==> config.mk <==
export PLATFORM = asap7
export DESIGN_NAME = wb_stage
export DESIGN_NICKNAME = d
export VERILOG_FILES = /design/src/rtl/wb_stage.sv
export SDC_FILE = /design/constraint.sdc
export NUM_CORES = 1
export LEC_CHECK = 0
export BUFFER_PORTS_ARGS = -buffer_cell BUFx2_ASAP7_75t_R
export CAP_MARGIN = 5
export CORE_ASPECT_RATIO = 0.7
export CORE_MARGIN = 0.75
export CORE_UTILIZATION = 30
export CORNER = WC
export DETAILED_ROUTE_END_ITERATION = 10
export GPL_TIMING_DRIVEN = 1
export PLACE_DENSITY_LB_ADDON = 0.05
export SLEW_MARGIN = 20
export SYNTH_ARGS = -nofsm -noshare
export SYNTH_HDL_FRONTEND = slang
export SYNTH_SLANG_ARGS = --single-unit
export TNS_END_PERCENT = 50
==> constraint.sdc <==
# times in ps, capacitances in fF
create_clock -name clk -period 820 [get_ports clk]
set_input_delay 123 -clock clk [delete_from_list [all_inputs] [get_ports clk]]
set_output_delay 123 -clock clk [all_outputs]
set_load 1 [all_outputs]
==> src/rtl/wb_stage.sv <==
// Write-back stage: retires one instruction per handshake into the R, F or M
// register file. Matrix results leave as four 128-bit beats, lowest first.
//
// state | meaning
// IDLE  | nothing pending, a single-beat write, or matrix beat 3 in flight
// MBEAT | matrix beat 0..2 in flight, stage register locked
module wb_stage (
  input  logic         clk,
  input  logic         rst,
  input  logic         ME_valid,
  output logic         ready,
  input  logic [1:0]   rd_group,
  input  logic [4:0]   rd_index,
  input  logic         pc_opt,
  input  logic [31:0]  npc,
  input  logic [31:0]  res_R,
  input  logic [31:0]  res_F,
  input  logic [511:0] res_M,
  output logic         R_wen,
  output logic [4:0]   R_waddr,
  output logic [31:0]  R_wdata,
  output logic         F_wen,
  output logic [4:0]   F_waddr,
  output logic [31:0]  F_wdata,
  output logic         M_wen,
  output logic [6:0]   M_waddr,
  output logic [127:0] M_wdata,
  output logic         retire,
  output logic [31:0]  commit_pc,
  output logic         redirect,
  output logic [63:0]  instret
);

  typedef enum logic {IDLE, MBEAT} state_t;

  state_t       state;
  logic [1:0]   beat;
  logic         pend;
  logic [1:0]   s_group;
  logic [4:0]   s_index;
  logic         s_pc_opt;
  logic [31:0]  s_npc;
  logic [31:0]  s_res_r;
  logic [31:0]  s_res_f;
  logic [511:0] s_res_m;

  logic accept;
  logic last;

  // Pending work in IDLE is always the final write of its instruction.
  assign ready  = rst & (state != MBEAT);
  assign accept = ME_valid & ready;
  assign last   = pend & (state == IDLE);

  // Stage register, beat sequencer and retirement bookkeeping.
  always_ff @(posedge clk or negedge rst) begin
    if (!rst) begin
      state     <= IDLE;
      beat      <= 2'd0;
      pend      <= 1'b0;
      s_group   <= 2'd0;
      s_index   <= 5'd0;
      s_pc_opt  <= 1'b0;
      s_npc     <= 32'd0;
      s_res_r   <= 32'd0;
      s_res_f   <= 32'd0;
      s_res_m   <= 512'd0;
      commit_pc <= 32'd0;
      instret   <= 64'd0;
    end else begin
      if (accept) begin
        s_group  <= rd_group;
        s_index  <= rd_index;
        s_pc_opt <= pc_opt;
        s_npc    <= npc;
        s_res_r  <= res_R;
        s_res_f  <= res_F;
        s_res_m  <= res_M;
        pend     <= 1'b1;
        beat     <= 2'd0;
        if (rd_group == 2'b11) state <= MBEAT;
      end else if (last) begin
        pend <= 1'b0;
      end
      // Beat 3 is issued from IDLE so the next accept can overlap it.
      if (state == MBEAT) begin
        beat <= beat + 2'd1;
        if (beat == 2'd2) state <= IDLE;
      end
      if (last) begin
        commit_pc <= s_npc;
        instret   <= instret + 64'd1;
      end
    end
  end

  // Write ports come straight from the stage register; x0 writes are dropped.
  assign R_wen    = pend & (s_group == 2'b01) & (s_index != 5'd0);
  assign R_waddr  = s_index;
  assign R_wdata  = s_res_r;
  assign F_wen    = pend & (s_group == 2'b10);
  assign F_waddr  = s_index;
  assign F_wdata  = s_res_f;
  assign M_wen    = pend & (s_group == 2'b11);
  assign M_waddr  = {s_index, beat};
  assign M_wdata  = s_res_m[{beat, 7'd0} +: 128];
  assign retire   = last;
  assign redirect = last & s_pc_opt;

endmodule

==> results of run 1 <==
==> worst register-to-register path, stage by stage (launching register included) <==
cell and delay (ps):
DFFASRHQNx1 113, OR4x1 82, OR4x1 109, OR5x2 124, OR3x1 57, XNOR2x2 44
==> cell families (layout without fill, tap and decap cells) <==
family	after synthesis	in the layout
and+or+nand+nor	1061	1061
other	1	716
AOI/OAI and AO/OA	1038	1038
DFF	716	716
xor gates and xnor gates	62	62
buffers and inverters	544	1388
==> registers in the layout, summed over array words and instances, names as in the netlist <==
name / count
s_res_m: 512
instret: 64
F_wdata: 32
R_wdata: 32
commit_pc: 32
s_npc: 32
F_waddr: 5
beat: 2
s_group: 2
pend: 1
s_pc_opt: 1
state: 1
==> per-layer routing <==
metal / share of wire [%] / vias up / wire length [microns] / global-route usage [%]
M3: 41 / 2160 / 6580 / 17.7
M2: 38 / 21134 / 6220 / 23.4
M4: 10 / 799 / 1620 / 4.27
M6: 0 / 0 / 0 / 0
M7: 0 / - / 0 / 0
M1: - / 13476 / - / -
M5: 11 / 4 / 1820 / 6.60
==> through the flow <==
stage	worst slack (ps)	hold slack (ps)	util, %	power, mW
finish	99.4	26.1	37.8	3.70
global route	69.7	15.2	37.8	3.85
CTS	93.4	10.1	37.6	3.72
detailed placement	232	101	36.2	2.93
global placement	234	102	36.2	2.93
floorplan	313	94.8	-	2.49
==> cell usage in the layout (no fill, tap or decap), types with 57 or more instances in the layout <==
master / netlist / final
NAND2x1: 165 / 165
TIEHIx1: 1 / 716
XNOR2x2: 57 / 57
OAI21x1: 129 / 129
OR2x2: 141 / 141
OA211x2: 128 / 128
INVx1: 302 / 299
AND2x2: 201 / 201
AO21x1: 745 / 745
DFFASRHQNx1: 716 / 716
NOR2x1: 429 / 429
BUFx2: 241 / 951
==> Yosys cell counts, types with 34 or more instances <==
library cell | n | area share [%]
AND2x2 | 201 | 3.5
AO21x1 | 745 | 13
BUFx2 | 241 | 3.5
DFFASRHQNx1 | 716 | 54
INVx1 | 302 | 2.6
NAND2x1 | 165 | 2.9
NOR2x1 | 429 | 7.4
OA211x2 | 128 | 3.0
OA21x2 | 34 | 0.69
OAI21x1 | 129 | 3.0
OR2x2 | 141 | 2.4
OR3x1 | 43 | 0.74
OR4x1 | 55 | 1.1
XNOR2x2 | 57 | 1.8
==> how the worst min path moves through the flow <==
stage	slack, ps	start	cells past startpoint	end
6_report	26	res_M[23]	2	s_res_m[23]$_DFFE_PN0P_
5_1_grt	15	res_M[147]	2	s_res_m[147]$_DFFE_PN0P_
4_1_cts	10	res_M[170]	2	s_res_m[170]$_DFFE_PN0P_
3_5_place_dp	101	s_res_m[442]$_DFFE_PN0P_	2	s_res_m[442]$_DFFE_PN0P_
3_3_place_gp	102	s_res_m[432]$_DFFE_PN0P_	2	s_res_m[432]$_DFFE_PN0P_
2_1_floorplan	95	rst	0	F_waddr[0]$_DFFE_PN0P_
==> layout make-up <==
| type | count | share of cell area, % |
|---|---|---|
| Clock buffer | 64 | 3.52 |
| Clock inverter | 11 | 0.192 |
| Inverter | 302 | 2.11 |
| Multi-Input combinational cell | 2161 | 32.2 |
| Sequential cell | 716 | 43.0 |
| Tap cell | 316 | 1.46 |
| Tie cell | 716 | 4.96 |
| Timing Repair Buffer | 1011 | 12.5 |
==> power by group <==
| part | internal, mW | leakage, nW | switching, mW |
|---|---|---|---|
| combinational | 0.770 | 4020 | 0.731 |
| sequential | 1.20 | 1630 | 0.203 |
| clock | 0.480 | 507 | 0.304 |
| total | 2.45 | 6160 | 1.24 |
==> out/qor.yml, run 1 <==
outcome:
  outcome: "complete, no violations"
route:
  vias: 37573
  routed_wl_mm: 16.2
  via_per_inst: 7.09
  firstDrtPassIters: 4
  ant_nets: 0
  wire_per_inst_microns: 3.06
  drt_iter0_drc: 816
  drc: 0
timing:
  hold_violations: 0
  max_freq_mhz: 1390
  clock_skew_ps: 10.2
  report.final.slew_viol_count: 0
  layout_min_cycle_time_ps: 721
  worst_slew_margin_rel_pct: 25.2
  worst_pin_slew_ps: 239
  rsz0062_at_grt: "no"
  setup_viol: 0
  fin_setup_tns_ps: 0
  post-route-period-util_pct: 87.9
logic_synthesis:
  ys_ff_latch: 716
  synth_comb_area_leader: "compound AO/OA/AOI/OAI gates"
  syn_area_per_cell_sq_um: 0.148
  yosys.area_share.xor_xnor_pct: 1.98
  synth_fa_ha_area_share_pct: 0
  synth_flop_cell: "DFFASRHQNx1"
  synth_async_sr_flop_share_pct: 100
  yosys_warnings: 1
  yosys.area_share.simple_pct: 18.7
  synth_cells: 3422
  synth_area_sq_um: 506
  ys_seq_area_share_pct: 53.7
  synthDistinctLibCells: 25
  synth_compound_area_share_pct: 19.6
critical_path:
  rr_startpoint: "instret[2]$_DFFE_PN0P_"
  crit_buf_inv: 3
  setup.worst_path.class: "reg2out"
  crit_end: "M_wdata[54]"
  r2r-end: "instret[38]$_DFFE_PN0P_"
  crit_arrival_ps: 598
  r2r_cells: 5
  cp.depth: 4
  endpoint_kind: "primary output"
  critPathRequiredTime_ps: 697
  path_cells: "BUFx6f -> BUFx5 -> AO21x1 -> BUFx2"
  cp_max_fo: 81
  r2r_setup_slack_ps: 259
  startpoint: "beat[1]$_DFFE_PN0P_"
  slowest_delay_ps: 115
  path_delay_family: "buffers and inverters"
  cpMaxStageDelayCell: "BUFx5"
  worstSetupStartpointType: "flop"
clocking:
  cts_setup_buffers: 0
  clkTransAtPathRegs_ps: 24
  cts-root-buf: "BUFx16f"
  clockBufferDepth: 3
  numCtsBuffers: 43
  hold_buffers: 1
  clkSinkCount: 716
  cts_htree_levels: 2
  cts_tree: "done"
  clk-insertion-delay-late_ps: 122
  ctsResizeCount: 0
die:
  core.rowCount: 126
  pin_count: 930
  fp.dieW_microns: 50.6
  dieArea_sq_mm: 0.00181
  die_h_microns: 35.8
  core_sq_mm: 0.00167
  start_util_pct: 30.3
power:
  p_leak_nw: 6160
  ir_drop_v: 0.00324
  powerDensity_mw_per_mm2: 5860
layout:
  fillers: 8437
  drive_gt1_share_pct: 33.2
  antennaDiodeCount: 0
  syn_to_final_growth_pct: 24.8
  seqCellArea_sq_um: 271
  final_area_sq_um: 631
  instances_no_fill: 5297
  multi_input_area_sq_um: 203
  nets: 5570
place:
  dpl_cell_area_sq_um: 604
  gp_congestion: 0.577
  place.port_buffers: 929
  dpl.cell_count: 5210
  dp_hpwl_mm: 12.1
run:
  maxCapViolCount: 0
global_routing:
  grt_usage_pct: 10.4
  grt_pass1_wl_mm: 22.5
  overflow: 0
  grt_pass1_vias: 33375
  grt_max_degree: 82
hold_path:
  hold_class: "in2reg"
No activity file was read; power rests on OpenSTA's default activity.
==> run 2: changes to the inputs <==
--- a/config.mk
+++ b/config.mk
@@ -11,6 +11,7 @@
 export CORE_MARGIN = 0.75
 export CORE_UTILIZATION = 30
 export CORNER = WC
+export CTS_BUF_LIST = BUFx16f_ASAP7_75t_R
 export DETAILED_ROUTE_END_ITERATION = 10
 export GPL_TIMING_DRIVEN = 1
 export PLACE_DENSITY_LB_ADDON = 0.05
==> run 2 against run 1 <==
Register-to-register slack improved by 3 ps; design area shrank 1.1%; clock power is 22% lower; final cell count is the same; flip-flop and latch count unchanged; combinational power barely moved; sequential power is essentially flat; global-route usage about the same; core utilization fell by 0.40 points; total power is 4.7% lower; worst hold slack better by 5.4 ps; die area unchanged.
==> out/qor.yml, run 2 (synthesis results as in run 1) <==
die:
  core.rowCount: 126
  core_sq_mm: 0.00167
  fp.dieW_microns: 50.6
  pin_count: 930
  die_h_microns: 35.8
  dieArea_sq_mm: 0.00181
  start_util_pct: 30.3
critical_path:
  r2r_setup_slack_ps: 262
  worstSetupStartpointType: "flop"
  r2r_cells: 5
  setup.worst_path.class: "reg2out"
  rr_startpoint: "instret[0]$_DFFE_PN0P_"
  cp.depth: 4
  crit_buf_inv: 3
  cpMaxStageDelayCell: "BUFx5"
  path_delay_family: "buffers and inverters"
  slowest_delay_ps: 114
  crit_end: "M_wdata[54]"
  endpoint_kind: "primary output"
  startpoint: "beat[1]$_DFFE_PN0P_"
  r2r-end: "instret[38]$_DFFE_PN0P_"
  path_cells: "BUFx6f -> BUFx5 -> AO21x1 -> BUFx2"
  critPathRequiredTime_ps: 697
  cp_max_fo: 81
  crit_arrival_ps: 593
route:
  ant_nets: 0
  drc: 0
  drt_iter0_drc: 775
  wire_per_inst_microns: 3.07
  firstDrtPassIters: 4
  via_per_inst: 7.07
  vias: 37475
  routed_wl_mm: 16.2
outcome:
  outcome: "complete, no violations"
clocking:
  clockBufferDepth: 3
  clkTransAtPathRegs_ps: 23
  cts_htree_levels: 2
  numCtsBuffers: 43
  clkSinkCount: 716
  cts_setup_buffers: 0
  ctsResizeCount: 0
  clk-insertion-delay-late_ps: 118
  cts-root-buf: "BUFx16f"
  cts_tree: "done"
timing:
  post-route-period-util_pct: 87.3
  clock_skew_ps: 11.6
  rsz0062_at_grt: "no"
  report.final.slew_viol_count: 0
  whs_ps: 31.4
  setup_viol: 0
  worst_slew_margin_rel_pct: 25.7
  max_freq_mhz: 1400
  fin_setup_tns_ps: 0
  worst_pin_slew_ps: 238
  hold_violations: 0
  layout_min_cycle_time_ps: 715
layout:
  regMostFlops: "s_res_m"
  largest_reg_flops: 512
  layout_common_cells: "947 x BUFx2, 745 x AO21x1, 716 x DFFASRHQNx1, 716 x TIEHIx1, 429 x NOR2x1"
  syn_to_final_growth_pct: 23.5
  fillers: 8460
  drive_gt1_share_pct: 33.2
  top_regs: "s_res_m x512, instret x64"
  antennaDiodeCount: 0
  layout_commonest_cell: "BUFx2"
  postLayoutCoreUtil_pct: 37.4
  nets: 5570
power:
  swShare_pct: 35.2
  ir_drop_v: 0.00225
  internal_power_mw: 2.28
  p_sw_mw: 1.24
  pwr-share-seq_pct: 40.0
  powerDensity_mw_per_mm2: 5640
  p_clk_share_pct: 17.3
  total_power_mw: 3.52
  p_comb_share_pct: 42.7
  p_leak_nw: 6000
global_routing:
  grt_pass1_vias: 33289
  grt_pass1_wl_mm: 22.5
  grt_max_degree: 82
  overflow: 0
  grt_usage_pct: 10.4
run:
  maxCapViolCount: 0
place:
  dp_hpwl_mm: 12.1
  place.port_buffers: 929
  gp_congestion: 0.577
hold_path:
  hold_class: "in2reg"
  holdPathStages: 2
-- run 2: final cells by class --
class | instances | area (sq um) | share of cell area, %
clock buffers | 45 | 14.4 | 2.31
repair buffers | 1011 | 78.9 | 12.6
tie cells | 716 | 31.3 | 5.02
multi-input cells | 2161 | 203 | 32.6
well taps | 316 | 9.21 | 1.48
flip-flops and latches | 716 | 271 | 43.5
clock inverters | 30 | 2.27 | 0.364
inverters | 302 | 13.3 | 2.13
-- run 2: repair_timing --
action                                  4_1_cts  5_1_grt
hold endpoints to repair                     11        0
hold buffers                                  1        0
endpoints found under the setup margin        0        0
-- run 2: stage by stage --
stage	instances	area, sq um	worst slack, ps
2_1_floorplan	4137	537	313
3_3_place_gp	5210	604	234
3_5_place_dp	5210	604	232
4_1_cts	5286	621	98.0
5_1_grt	5297	624	74.7
6_report	5297	624	105
-- run 2: metal layers --
layer	global-route usage [%]	wire (microns)	share of wire (%)	up-vias
M7	0	0	0	-
M5	6.64	1840	11	4
M4	4.23	1590	9.8	794
M6	0	0	0	0
M3	17.7	6570	40	2116
M1	-	-	-	13475
M2	23.4	6230	38	21086
-- run 2: worst min-delay path by stage --
stage | start | to
floorplan | rst | F_waddr[0]$_DFFE_PN0P_
global placement | s_res_m[432]$_DFFE_PN0P_ | s_res_m[432]$_DFFE_PN0P_
detailed placement | s_res_m[442]$_DFFE_PN0P_ | s_res_m[442]$_DFFE_PN0P_
CTS | res_M[170] | s_res_m[170]$_DFFE_PN0P_
global route | res_M[41] | s_res_m[41]$_DFFE_PN0P_
finish | res_M[168] | s_res_m[168]$_DFFE_PN0P_
-- run 2: worst reg2reg max path, stage by stage, from the launching register on --
cell         delay [ps]
DFFASRHQNx1         115
OR4x1                80
OR4x1               108
OR5x2               123
OR3x1                57
XNOR2x2              44
-- run 2: power groups by stage --
| stage | clock network, mW | registers (mW) | logic [mW] |
|---|---|---|---|
| 2_1_floorplan | 0 | 1.39 | 1.09 |
| 3_5_place_dp | 0 | 1.42 | 1.50 |
| 3_3_place_gp | 0 | 1.43 | 1.51 |
| 4_1_cts | 0.621 | 1.41 | 1.51 |
| 6_report | 0.610 | 1.41 | 1.50 |
| 5_1_grt | 0.646 | 1.43 | 1.60 |
